<file path="config.mk">
export PLATFORM = asap7
export DESIGN_NAME = matrix_scan_ctrl_flat
export DESIGN_NICKNAME = d
export VERILOG_FILES = /design/src/rtl/matrix_scan_ctrl_if.sv /design/src/rtl/matrix_scan_ctrl.sv /design/src/flat_wrapper.sv
export SDC_FILE = /design/constraint.sdc
export NUM_CORES = 1
export LEC_CHECK = 0
export ABC_AREA = 1
export ABC_CLOCK_PERIOD_IN_PS = 436
export BUFFER_PORTS_ARGS = -buffer_cell BUFx2_ASAP7_75t_R
export CORE_AREA = 1 1 8.6 10.7
export CORNER = TC
export CTS_CLUSTER_SIZE = 24
export DETAILED_ROUTE_END_ITERATION = 6
export DIE_AREA = 0 0 9.6 11.7
export GPL_TIMING_DRIVEN = 1
export PLACE_DENSITY = 0.73
export SYNTH_ARGS = -nofsm -noshare
export SYNTH_HDL_FRONTEND = slang
export SYNTH_SLANG_ARGS = --single-unit
</file>
<file path="constraint.sdc">
# times in ps, capacitances in fF
create_clock -name clk32mhz -period 436 [get_ports clk32mhz]
set_clock_uncertainty 10 [all_clocks]
set_input_delay 21.8 -clock clk32mhz [delete_from_list [all_inputs] [get_ports clk32mhz]]
set_output_delay 21.8 -clock clk32mhz [all_outputs]
set_load 1 [all_outputs]
</file>
<file path="src/rtl/matrix_scan_ctrl_if.sv">
// Frame-buffer, swap handshake and LED-matrix driver signals of the scan controller.
// The master side is the controller; the slave side is the frame buffer and matrix.
interface matrix_scan_ctrl_if;
  logic        enable;
  logic [3:0]  row_addr;
  logic [15:0] row_data;
  logic        swap_req;
  logic        swap_ack;
  logic        frame_done;
  logic        CSDI;
  logic        CCLK;
  logic        RSDI;
  logic        RCLK;
  logic        LE;
  logic        OEB;

  modport master (
    input  enable, row_data, swap_req,
    output row_addr, swap_ack, frame_done, CSDI, CCLK, RSDI, RCLK, LE, OEB
  );

  modport slave (
    output enable, row_data, swap_req,
    input  row_addr, swap_ack, frame_done, CSDI, CCLK, RSDI, RCLK, LE, OEB
  );
endinterface

</file>
<file path="src/rtl/matrix_scan_ctrl.sv">
// 16x16 LED matrix row scanner: fetches a row, shifts it into the column register,
// clocks the row register, latches and displays it for 2^SCREENTIMERWIDTH cycles.
module matrix_scan_ctrl #(
  parameter int unsigned SCREENTIMERWIDTH = 10
) (
  input logic                 clk32mhz,
  input logic                 reset,
  matrix_scan_ctrl_if.master  scan_io
);

  typedef enum logic [2:0] {
    StIdle, StBlank, StFetch, StShift, StRowClk, StLatch, StDisplay
  } state_e;

  state_e                        state_q, state_d;
  logic [3:0]                    r_q, r_d;
  logic [4:0]                    cnt_q, cnt_d;
  logic [SCREENTIMERWIDTH-1:0]   tmr_q, tmr_d;
  logic [15:0]                   sreg_q, sreg_d;

  logic [3:0] row_addr_q, row_addr_d;
  logic       frame_done_q, frame_done_d;
  logic       swap_ack_q, swap_ack_d;
  logic       csdi_q, csdi_d;
  logic       cclk_q, cclk_d;
  logic       rsdi_q, rsdi_d;
  logic       rclk_q, rclk_d;
  logic       le_q, le_d;
  logic       oeb_q, oeb_d;

  always_comb begin
    state_d      = state_q;
    r_d          = r_q;
    cnt_d        = cnt_q;
    tmr_d        = tmr_q;
    sreg_d       = sreg_q;
    frame_done_d = 1'b0;
    swap_ack_d   = 1'b0;

    unique case (state_q)
      StIdle: begin
        if (scan_io.enable) begin
          state_d = StBlank;
          r_d     = 4'd0;
        end
      end
      StBlank: state_d = StFetch;
      StFetch: begin
        sreg_d  = scan_io.row_data;
        cnt_d   = 5'd0;
        state_d = StShift;
      end
      StShift: begin
        // cnt[0] is the phase: even drives data, odd raises CCLK then shifts.
        cnt_d = cnt_q + 5'd1;
        if (cnt_q[0]) sreg_d = sreg_q << 1;
        if (cnt_q == 5'd31) begin
          cnt_d   = 5'd0;
          state_d = StRowClk;
        end
      end
      StRowClk: begin
        cnt_d = cnt_q + 5'd1;
        if (cnt_q[0]) begin
          cnt_d   = 5'd0;
          state_d = StLatch;
        end
      end
      StLatch: begin
        tmr_d   = '0;
        state_d = StDisplay;
      end
      StDisplay: begin
        tmr_d = tmr_q + 1'b1;
        if (&tmr_q) begin
          tmr_d = '0;
          if (r_q == 4'd15) begin
            frame_done_d = 1'b1;
            swap_ack_d   = scan_io.swap_req;
            r_d          = 4'd0;
            state_d      = scan_io.enable ? StBlank : StIdle;
          end else begin
            r_d     = r_q + 4'd1;
            state_d = StBlank;
          end
        end
      end
      default: state_d = StIdle;
    endcase

    // Outputs are decoded from the next state so every pin comes straight from a flop.
    row_addr_d = r_d;
    csdi_d     = (state_d == StShift) && sreg_d[15];
    cclk_d     = (state_d == StShift) && cnt_d[0];
    rsdi_d     = (state_d == StRowClk) && (r_d == 4'd0);
    rclk_d     = (state_d == StRowClk) && cnt_d[0];
    le_d       = (state_d == StLatch);
    oeb_d      = (state_d != StDisplay);
  end

  always_ff @(posedge clk32mhz) begin
    if (reset) begin
      state_q      <= StIdle;
      r_q          <= 4'd0;
      cnt_q        <= 5'd0;
      tmr_q        <= '0;
      sreg_q       <= 16'd0;
      row_addr_q   <= 4'd0;
      frame_done_q <= 1'b0;
      swap_ack_q   <= 1'b0;
      csdi_q       <= 1'b0;
      cclk_q       <= 1'b0;
      rsdi_q       <= 1'b0;
      rclk_q       <= 1'b0;
      le_q         <= 1'b0;
      oeb_q        <= 1'b1;
    end else begin
      state_q      <= state_d;
      r_q          <= r_d;
      cnt_q        <= cnt_d;
      tmr_q        <= tmr_d;
      sreg_q       <= sreg_d;
      row_addr_q   <= row_addr_d;
      frame_done_q <= frame_done_d;
      swap_ack_q   <= swap_ack_d;
      csdi_q       <= csdi_d;
      cclk_q       <= cclk_d;
      rsdi_q       <= rsdi_d;
      rclk_q       <= rclk_d;
      le_q         <= le_d;
      oeb_q        <= oeb_d;
    end
  end

  assign scan_io.row_addr   = row_addr_q;
  assign scan_io.frame_done = frame_done_q;
  assign scan_io.swap_ack   = swap_ack_q;
  assign scan_io.CSDI       = csdi_q;
  assign scan_io.CCLK       = cclk_q;
  assign scan_io.RSDI       = rsdi_q;
  assign scan_io.RCLK       = rclk_q;
  assign scan_io.LE         = le_q;
  assign scan_io.OEB        = oeb_q;

endmodule
</file>
<file path="src/flat_wrapper.sv">
// flat-port wrapper written by rule: the top's interface ports become plain ports
module matrix_scan_ctrl_flat 
#(
  parameter int unsigned SCREENTIMERWIDTH = 10
)
  (clk32mhz, reset, scan_io_enable, scan_io_row_data, scan_io_swap_req, scan_io_row_addr, scan_io_swap_ack, scan_io_frame_done, scan_io_CSDI, scan_io_CCLK, scan_io_RSDI, scan_io_RCLK, scan_io_LE, scan_io_OEB);
  matrix_scan_ctrl_if scan_io_i ();
  input logic clk32mhz;
  input logic reset;
  input wire logic [$bits(scan_io_i.enable)-1:0] scan_io_enable;
  input wire logic [$bits(scan_io_i.row_data)-1:0] scan_io_row_data;
  input wire logic [$bits(scan_io_i.swap_req)-1:0] scan_io_swap_req;
  output wire logic [$bits(scan_io_i.row_addr)-1:0] scan_io_row_addr;
  output wire logic [$bits(scan_io_i.swap_ack)-1:0] scan_io_swap_ack;
  output wire logic [$bits(scan_io_i.frame_done)-1:0] scan_io_frame_done;
  output wire logic [$bits(scan_io_i.CSDI)-1:0] scan_io_CSDI;
  output wire logic [$bits(scan_io_i.CCLK)-1:0] scan_io_CCLK;
  output wire logic [$bits(scan_io_i.RSDI)-1:0] scan_io_RSDI;
  output wire logic [$bits(scan_io_i.RCLK)-1:0] scan_io_RCLK;
  output wire logic [$bits(scan_io_i.LE)-1:0] scan_io_LE;
  output wire logic [$bits(scan_io_i.OEB)-1:0] scan_io_OEB;
  assign scan_io_i.enable = scan_io_enable;
  assign scan_io_i.row_data = scan_io_row_data;
  assign scan_io_i.swap_req = scan_io_swap_req;
  assign scan_io_row_addr = scan_io_i.row_addr;
  assign scan_io_swap_ack = scan_io_i.swap_ack;
  assign scan_io_frame_done = scan_io_i.frame_done;
  assign scan_io_CSDI = scan_io_i.CSDI;
  assign scan_io_CCLK = scan_io_i.CCLK;
  assign scan_io_RSDI = scan_io_i.RSDI;
  assign scan_io_RCLK = scan_io_i.RCLK;
  assign scan_io_LE = scan_io_i.LE;
  assign scan_io_OEB = scan_io_i.OEB;
  matrix_scan_ctrl #(.SCREENTIMERWIDTH(SCREENTIMERWIDTH)) u_core (.clk32mhz(clk32mhz), .reset(reset), .scan_io(scan_io_i));
endmodule
</file>
==> results of run 1 <==
==> worst reg2reg max path, stage by stage (launching register included) <==
cell and delay [ps]:
DFFHQNx1 83, INVx1 61, NAND2x1 50, NAND2x1 16, NOR2x1 14, OAI21x1 15
NOR2x1 14, NAND2x1 11, NOR2x1 11
==> power by group <==
| part | leakage, nW | switching, W | internal (W) |
|---|---|---|---|
| Clock | 0.742 | 0.0000417 | 0.0000216 |
| Sequential | 10.1 | 0.00000881 | 0.000146 |
| Combinational | 26.1 | 0.0000580 | 0.0000507 |
==> cell usage after synthesis (all sizes together) <==
library cell / number
AOI22: 1
OA21: 6
OA22: 1
AOI211: 1
AO32: 16
DFFHQN: 46
OAI21: 5
NAND3: 3
AND3: 14
AOI21: 7
AO22: 2
AND2: 29
OR3: 4
NOR3: 1
INV: 50
AND4: 1
OA211: 5
BUF: 12
NOR2: 27
NAND2: 24
AO21: 25
XOR2: 3
==> what timing repair did <==
action	4_1_cts	5_1_grt
hold buffers	13	8
setup buffers	0	0
setup endpoints to repair	0	0
endpoints found under the hold margin	13	8
==> cell usage in the layout, fill, tap and decap left out <==
cell type / synthesis / routed
AOI22x1: 1 / 1
INVx5: 0 / 1
AND3x1: 12 / 12
OA22x2: 1 / 1
BUFx6f: 2 / 1
NOR2x1: 23 / 23
OR3x1: 4 / 4
XOR2x2: 3 / 3
AO22x1: 2 / 2
NAND2x1: 21 / 21
NAND2x2: 3 / 3
AND2x4: 5 / 5
AND4x1: 1 / 1
INVx2: 3 / 3
BUFx4f: 1 / 2
DFFHQNx1: 46 / 46
INVx4: 1 / 1
NOR3x1: 1 / 1
INVx1: 44 / 44
AO21x1: 25 / 25
NAND3x1: 3 / 3
AOI21x1: 7 / 7
OA21x2: 6 / 6
NOR2x2: 4 / 4
OAI21x1: 5 / 5
INVx3: 2 / 2
BUFx2: 6 / 57
OA211x2: 5 / 5
AND2x2: 24 / 24
AND3x4: 2 / 2
AO32x1: 16 / 16
AOI211x1: 1 / 1
==> registers in the layout, indices dropped and copies added, names as in the netlist, 3 cells and up <==
name            flops
u_core.cnt_q        5
u_core.r_q          4
u_core.sreg_q      16
u_core.state_q      3
u_core.tmr_q       10
==> path summary, 6_finish.rpt <==
path / start / endpoint / slack (ps) / depth (start not counted)
setup / recovery: u_core.cnt_q[0] / u_core.scan_io.RSDI / 141 / 8
hold / removal: scan_io_row_data[13] / u_core.sreg_q[13] / 2 / 4
setup reg to reg: u_core.cnt_q[0] / u_core.scan_io.RSDI / 141 / 8
hold reg to reg: u_core.tmr_q[5] / u_core.tmr_q[5] / 52 / 1
==> kinds of logic after synthesis <==
family          after synthesis  share of synthesized area, %
buf+inv                      62                         10.29
compound gates               69                         21.00
flops                        46                         38.17
simple gates                103                         29.17
xor+xnor                      3                         1.369
==> final cells by class <==
class,count,area [µm²],share of cell area (%)
timing repair buffer,53,3.937,9.712
clock inverter,1,0.1021,0.2518
tap,70,2.041,5.036
sequential,46,13.41,33.09
clock buffer,7,0.5978,1.475
multi-input combinational,175,18.11,44.68
inverter,50,2.333,5.755
==> per-stage QoR <==
stage                     hold slack, ps  util (%)  setup slack [ps]  instance area, µm²   power, W
after floorplan                    18.82         -             177.0               35.14  0.0002633
after global placement             35.66     53.61             149.5               38.30  0.0002660
after detailed placement           35.99     53.61             144.2               38.30  0.0002666
after CTS                         0.1328     55.92             144.1               39.95  0.0003271
after global routing              0.7575     56.73             129.5               40.53  0.0003376
final                              2.150     56.73             141.1               40.53  0.0003272
==> routing by layer <==
| layer | global-route usage, % | wire length, µm | vias to the layer above |
|---|---|---|---|
| M7 | 0 | 0 | - |
| M6 | 0 | 0 | 0 |
| M5 | 2.256 | 21 | 0 |
| M4 | 2.431 | 40 | 20 |
| M3 | 14.21 | 293 | 98 |
| M2 | 13.26 | 216 | 1246 |
| M1 | - | - | 1017 |
==> reports/metrics.csv, run 1 <==
metric;value;unit
run status;complete, no violations;
leak pwr;36.94;nW
CTS buffer count;5;
DRC Markers;0;
vias in the first global route;2318;
Layout area overhead;15.35;%
global-route wire length before repair;964;µm
Cells after DPL;373;
family with the most delay on the worst path;simple AND/OR/NAND/NOR gates;
Setup crit start kind;flop;
Peak VDD IR;1.790;mV
Via density;5.923;
Syn. warnings;1;
pwr dens;8073;nW/µm²
DP HPWL;430.6;µm
Synth area leader;DFFHQNx1;
die area;112.3;µm²
share of cells above drive strength 1;36.14;%
Tmin final;294.9;ps
DRT Pass-1 Iters;3;
syn_nets;303;
die width;9.600;µm
CTS tree;built;
filler instances;400;
crit-path cells;INVx1, NAND2x1, NAND2x1, NOR2x1, OAI21x1, NOR2x1, NAND2x1, NOR2x1;
worst path buffer plus inverter count;1;
Post-layout nets;351;
initial core utilization;49.18;%
pin count of the biggest net entering global routing;26;
global-route usage over all layers;6.623;%
final setup fails;0;
post-route ant nets;0;
Rel. slew slack;46.80;%
endpoint class of the critical path;flop;
synth top area cells;DFFHQNx1 38%, AO21x1 6.2%, AND2x2 6.0%;
final hold violation count;0;
flops & latches, synth;46;
Req. time, crit path;471;ps
RSZ-0062 raised after global routing;false;
Worst-Skew Late Latency;57;ps
Synth top area share;38.17;%
post-CTS sizing;0;
Total Neg Setup Slack;0;ps
largest stage delay on the critical path;83;ps
H-tree depth;2;
DR WL/cell;1.420;µm
min-delay worst type;in -> reg;
Critical Path Fanout Max;17;
die height;11.70;µm
Core ar.;71.44;µm²
via count;2381;
Synth Instances;283;
worst setup path class;reg -> reg;
drt first-iter violations;54;
max frequency;3392;MHz
WL final;571;µm
fin cells;402;
CTS Root Cell;BUFx2;
diodes inserted;0;
register area share after synthesis;38.17;%
Tcrit/Tclk final;67.63;%
Mean Syn Cell Area;0.1242;µm²
clock sinks;46;
row cnt;35;
num ports;32;
grt ovf;0;
max cap viols;0;
routability cong.;0.5362;
Slew Viols, Final;0;
worst slew pin tran;170.2;ps
Slowest-stage cell, CP;DFFHQNx1;
Yosys cell types;33;
clock buffer depth;2;
PortBufs;31;
Netlist Area Pre-Place;35.14;µm²
Reg clk slew, reported paths;44;ps
CP arrival;330;ps
(Power assumes the default switching activity.)
==> run 2: changes to the inputs <==
- ABC_CLOCK_PERIOD_IN_PS: 436 -> 260
- PLACE_DENSITY: 0.73 -> 0.75
- clock period: 436 -> 260 ps (I/O delays scaled with it)
==> reports/metrics.csv, run 2 (same netlist as run 1, synthesis figures left out) <==
metric;value;unit
Layout area overhead;24.48;%
Peak VDD IR;3.319;mV
global-route usage over all layers;7.023;%
Fin Hold WS;8.720;ps
max reg flops;16;
CTS Root Cell;BUFx2;
H-tree depth;2;
worst setup margin;2.908;ps
clock buffer depth;2;
Reg clk slew, reported paths;41;ps
worst slew pin tran;51.87;ps
CP arrival;292;ps
Reg power frac;43.8;%
Post-layout nets;381;
share of cells above drive strength 1;43.65;%
clock group share of total power;19.0;%
most common cell after layout, fill and taps aside;BUFx2;
Multi-input gate area;18.53;µm²
Via density;5.998;
clock sinks;46;
WL final;605;µm
Placement Setup Slack;0.6805;ps
final setup fails;0;
Tcrit/Tclk final;98.88;%
max frequency;3890;MHz
DR WL/cell;1.400;µm
Sw Pwr;0.0001880;W
post-route ant nets;0;
DRC Markers;0;
Largest regs;u_core.sreg_q x16, u_core.tmr_q x10, u_core.cnt_q x5;
final hold violation count;0;
global-route wire length before repair;1041;µm
Setup crit start kind;flop;
routability cong.;0.5487;
initial core utilization;49.18;%
worst setup path class;reg -> reg;
Comb power frac;37.2;%
max cap viols;0;
Int Pwr;0.0004013;W
RSZ-0062 raised after global routing;true;
die width;9.600;µm
leak pwr;42.43;nW
Worst-Skew Late Latency;56;ps
die height;11.70;µm
most frequent cells in the layout;63 x BUFx2, 45 x DFFHQNx1, 43 x INVx1;
pwr dens;13470;nW/µm²
num ports;32;
pin count of the biggest net entering global routing;19;
Biggest register;u_core.sreg_q;
DRT Pass-1 Iters;3;
die area;112.3;µm²
register area;13.43;µm²
run status;complete, no violations;
grt ovf;0;
Sw Share;31.90;%
Core ar.;71.44;µm²
vias in the first global route;2582;
endpoint class of the critical path;flop;
filler instances;402;
Rel. slew slack;83.79;%
CTS buffer count;5;
Req. time, crit path;295;ps
drt first-iter violations;50;
Critical Path Fanout Max;3;
PortBufs;31;
min-delay worst type;in -> reg;
Slew Viols, Final;0;
Tmin final;257.1;ps
CTS tree;built;
via count;2591;
DP HPWL;439.7;µm
diodes inserted;0;
row cnt;35;
-- run 2: cell types whose count changed in the layout (fill, tap and decap cells not counted), sizes merged --
cell  before  now
BUF       60   91
INV       51   50
-- run 2: layout make-up --
cell class	count	area share, %
sequential	46	30.70
inverter	50	5.367
clock buffer	8	1.733
tap	70	4.667
multi-input combinational	175	42.37
timing repair buffer	83	15.17
-- run 2: final timing paths --
path,startpoint,to,slack [ps],cells past startpoint
max,u_core.tmr_q[5],u_core.state_q[1],3,7
min reg2reg,u_core.tmr_q[5],u_core.tmr_q[5],52,1
min,scan_io_row_data[9],u_core.sreg_q[9],9,5
max reg2reg,u_core.tmr_q[5],u_core.state_q[1],3,7
-- run 2: critical path, stage by stage, from the launching register on --
cell and delay (ps):
DFFHQNx1 69, NOR2x1 26, NAND2x2 24, NOR2x1 24, NAND2x1 22, AO21x1 30
OR3x1 19, AND2x2 19
-- run 2: what timing repair did --
action	4_1_cts	5_1_grt
endpoints found under the setup margin	8	16
endpoints found under the hold margin	24	0
hold buffers	26	0
setup buffers	0	10
pin swaps	0	9
resized for setup	1	10
-- run 2: stage by stage --
| step | total power (W) | instance area [µm²] | cells | utilization [%] | setup TNS (ps) |
|---|---|---|---|---|---|
| finish | 0.0005893 | 43.74 | 432 | 61.22 | 0 |
| global route | 0.0006081 | 43.74 | 432 | 61.22 | -3.711 |
| CTS | 0.0005748 | 42.34 | 422 | 59.27 | -1.388 |
| detailed placement | 0.0004638 | 39.67 | 388 | 55.53 | 0 |
| global placement | 0.0004626 | 39.67 | 388 | 55.53 | 0 |
| floorplan | 0.0004416 | 35.14 | 283 | - | 0 |
-- run 2: power groups by stage --
stage               sequential, W  clock, W  combinational, W
finish                   0.000258  0.000112          0.000219
global route             0.000259  0.000118          0.000230
CTS                      0.000259  0.000114          0.000203
detailed placement       0.000269         0          0.000195
global placement         0.000268         0          0.000194
floorplan                0.000268         0          0.000173
-- run 2: routing by layer --
metal  routed length (µm)  GRT usage (%)  part of all wire [%]  up-vias
M3                    328          15.66                    54      108
M1                      -              -                     -     1076
M7                      0              0                     0        -
M6                      0              0                     0        0
M2                    214          13.77                    35     1382
M4                     44          2.132                   7.3       25
M5                     19          2.369                   3.1        0
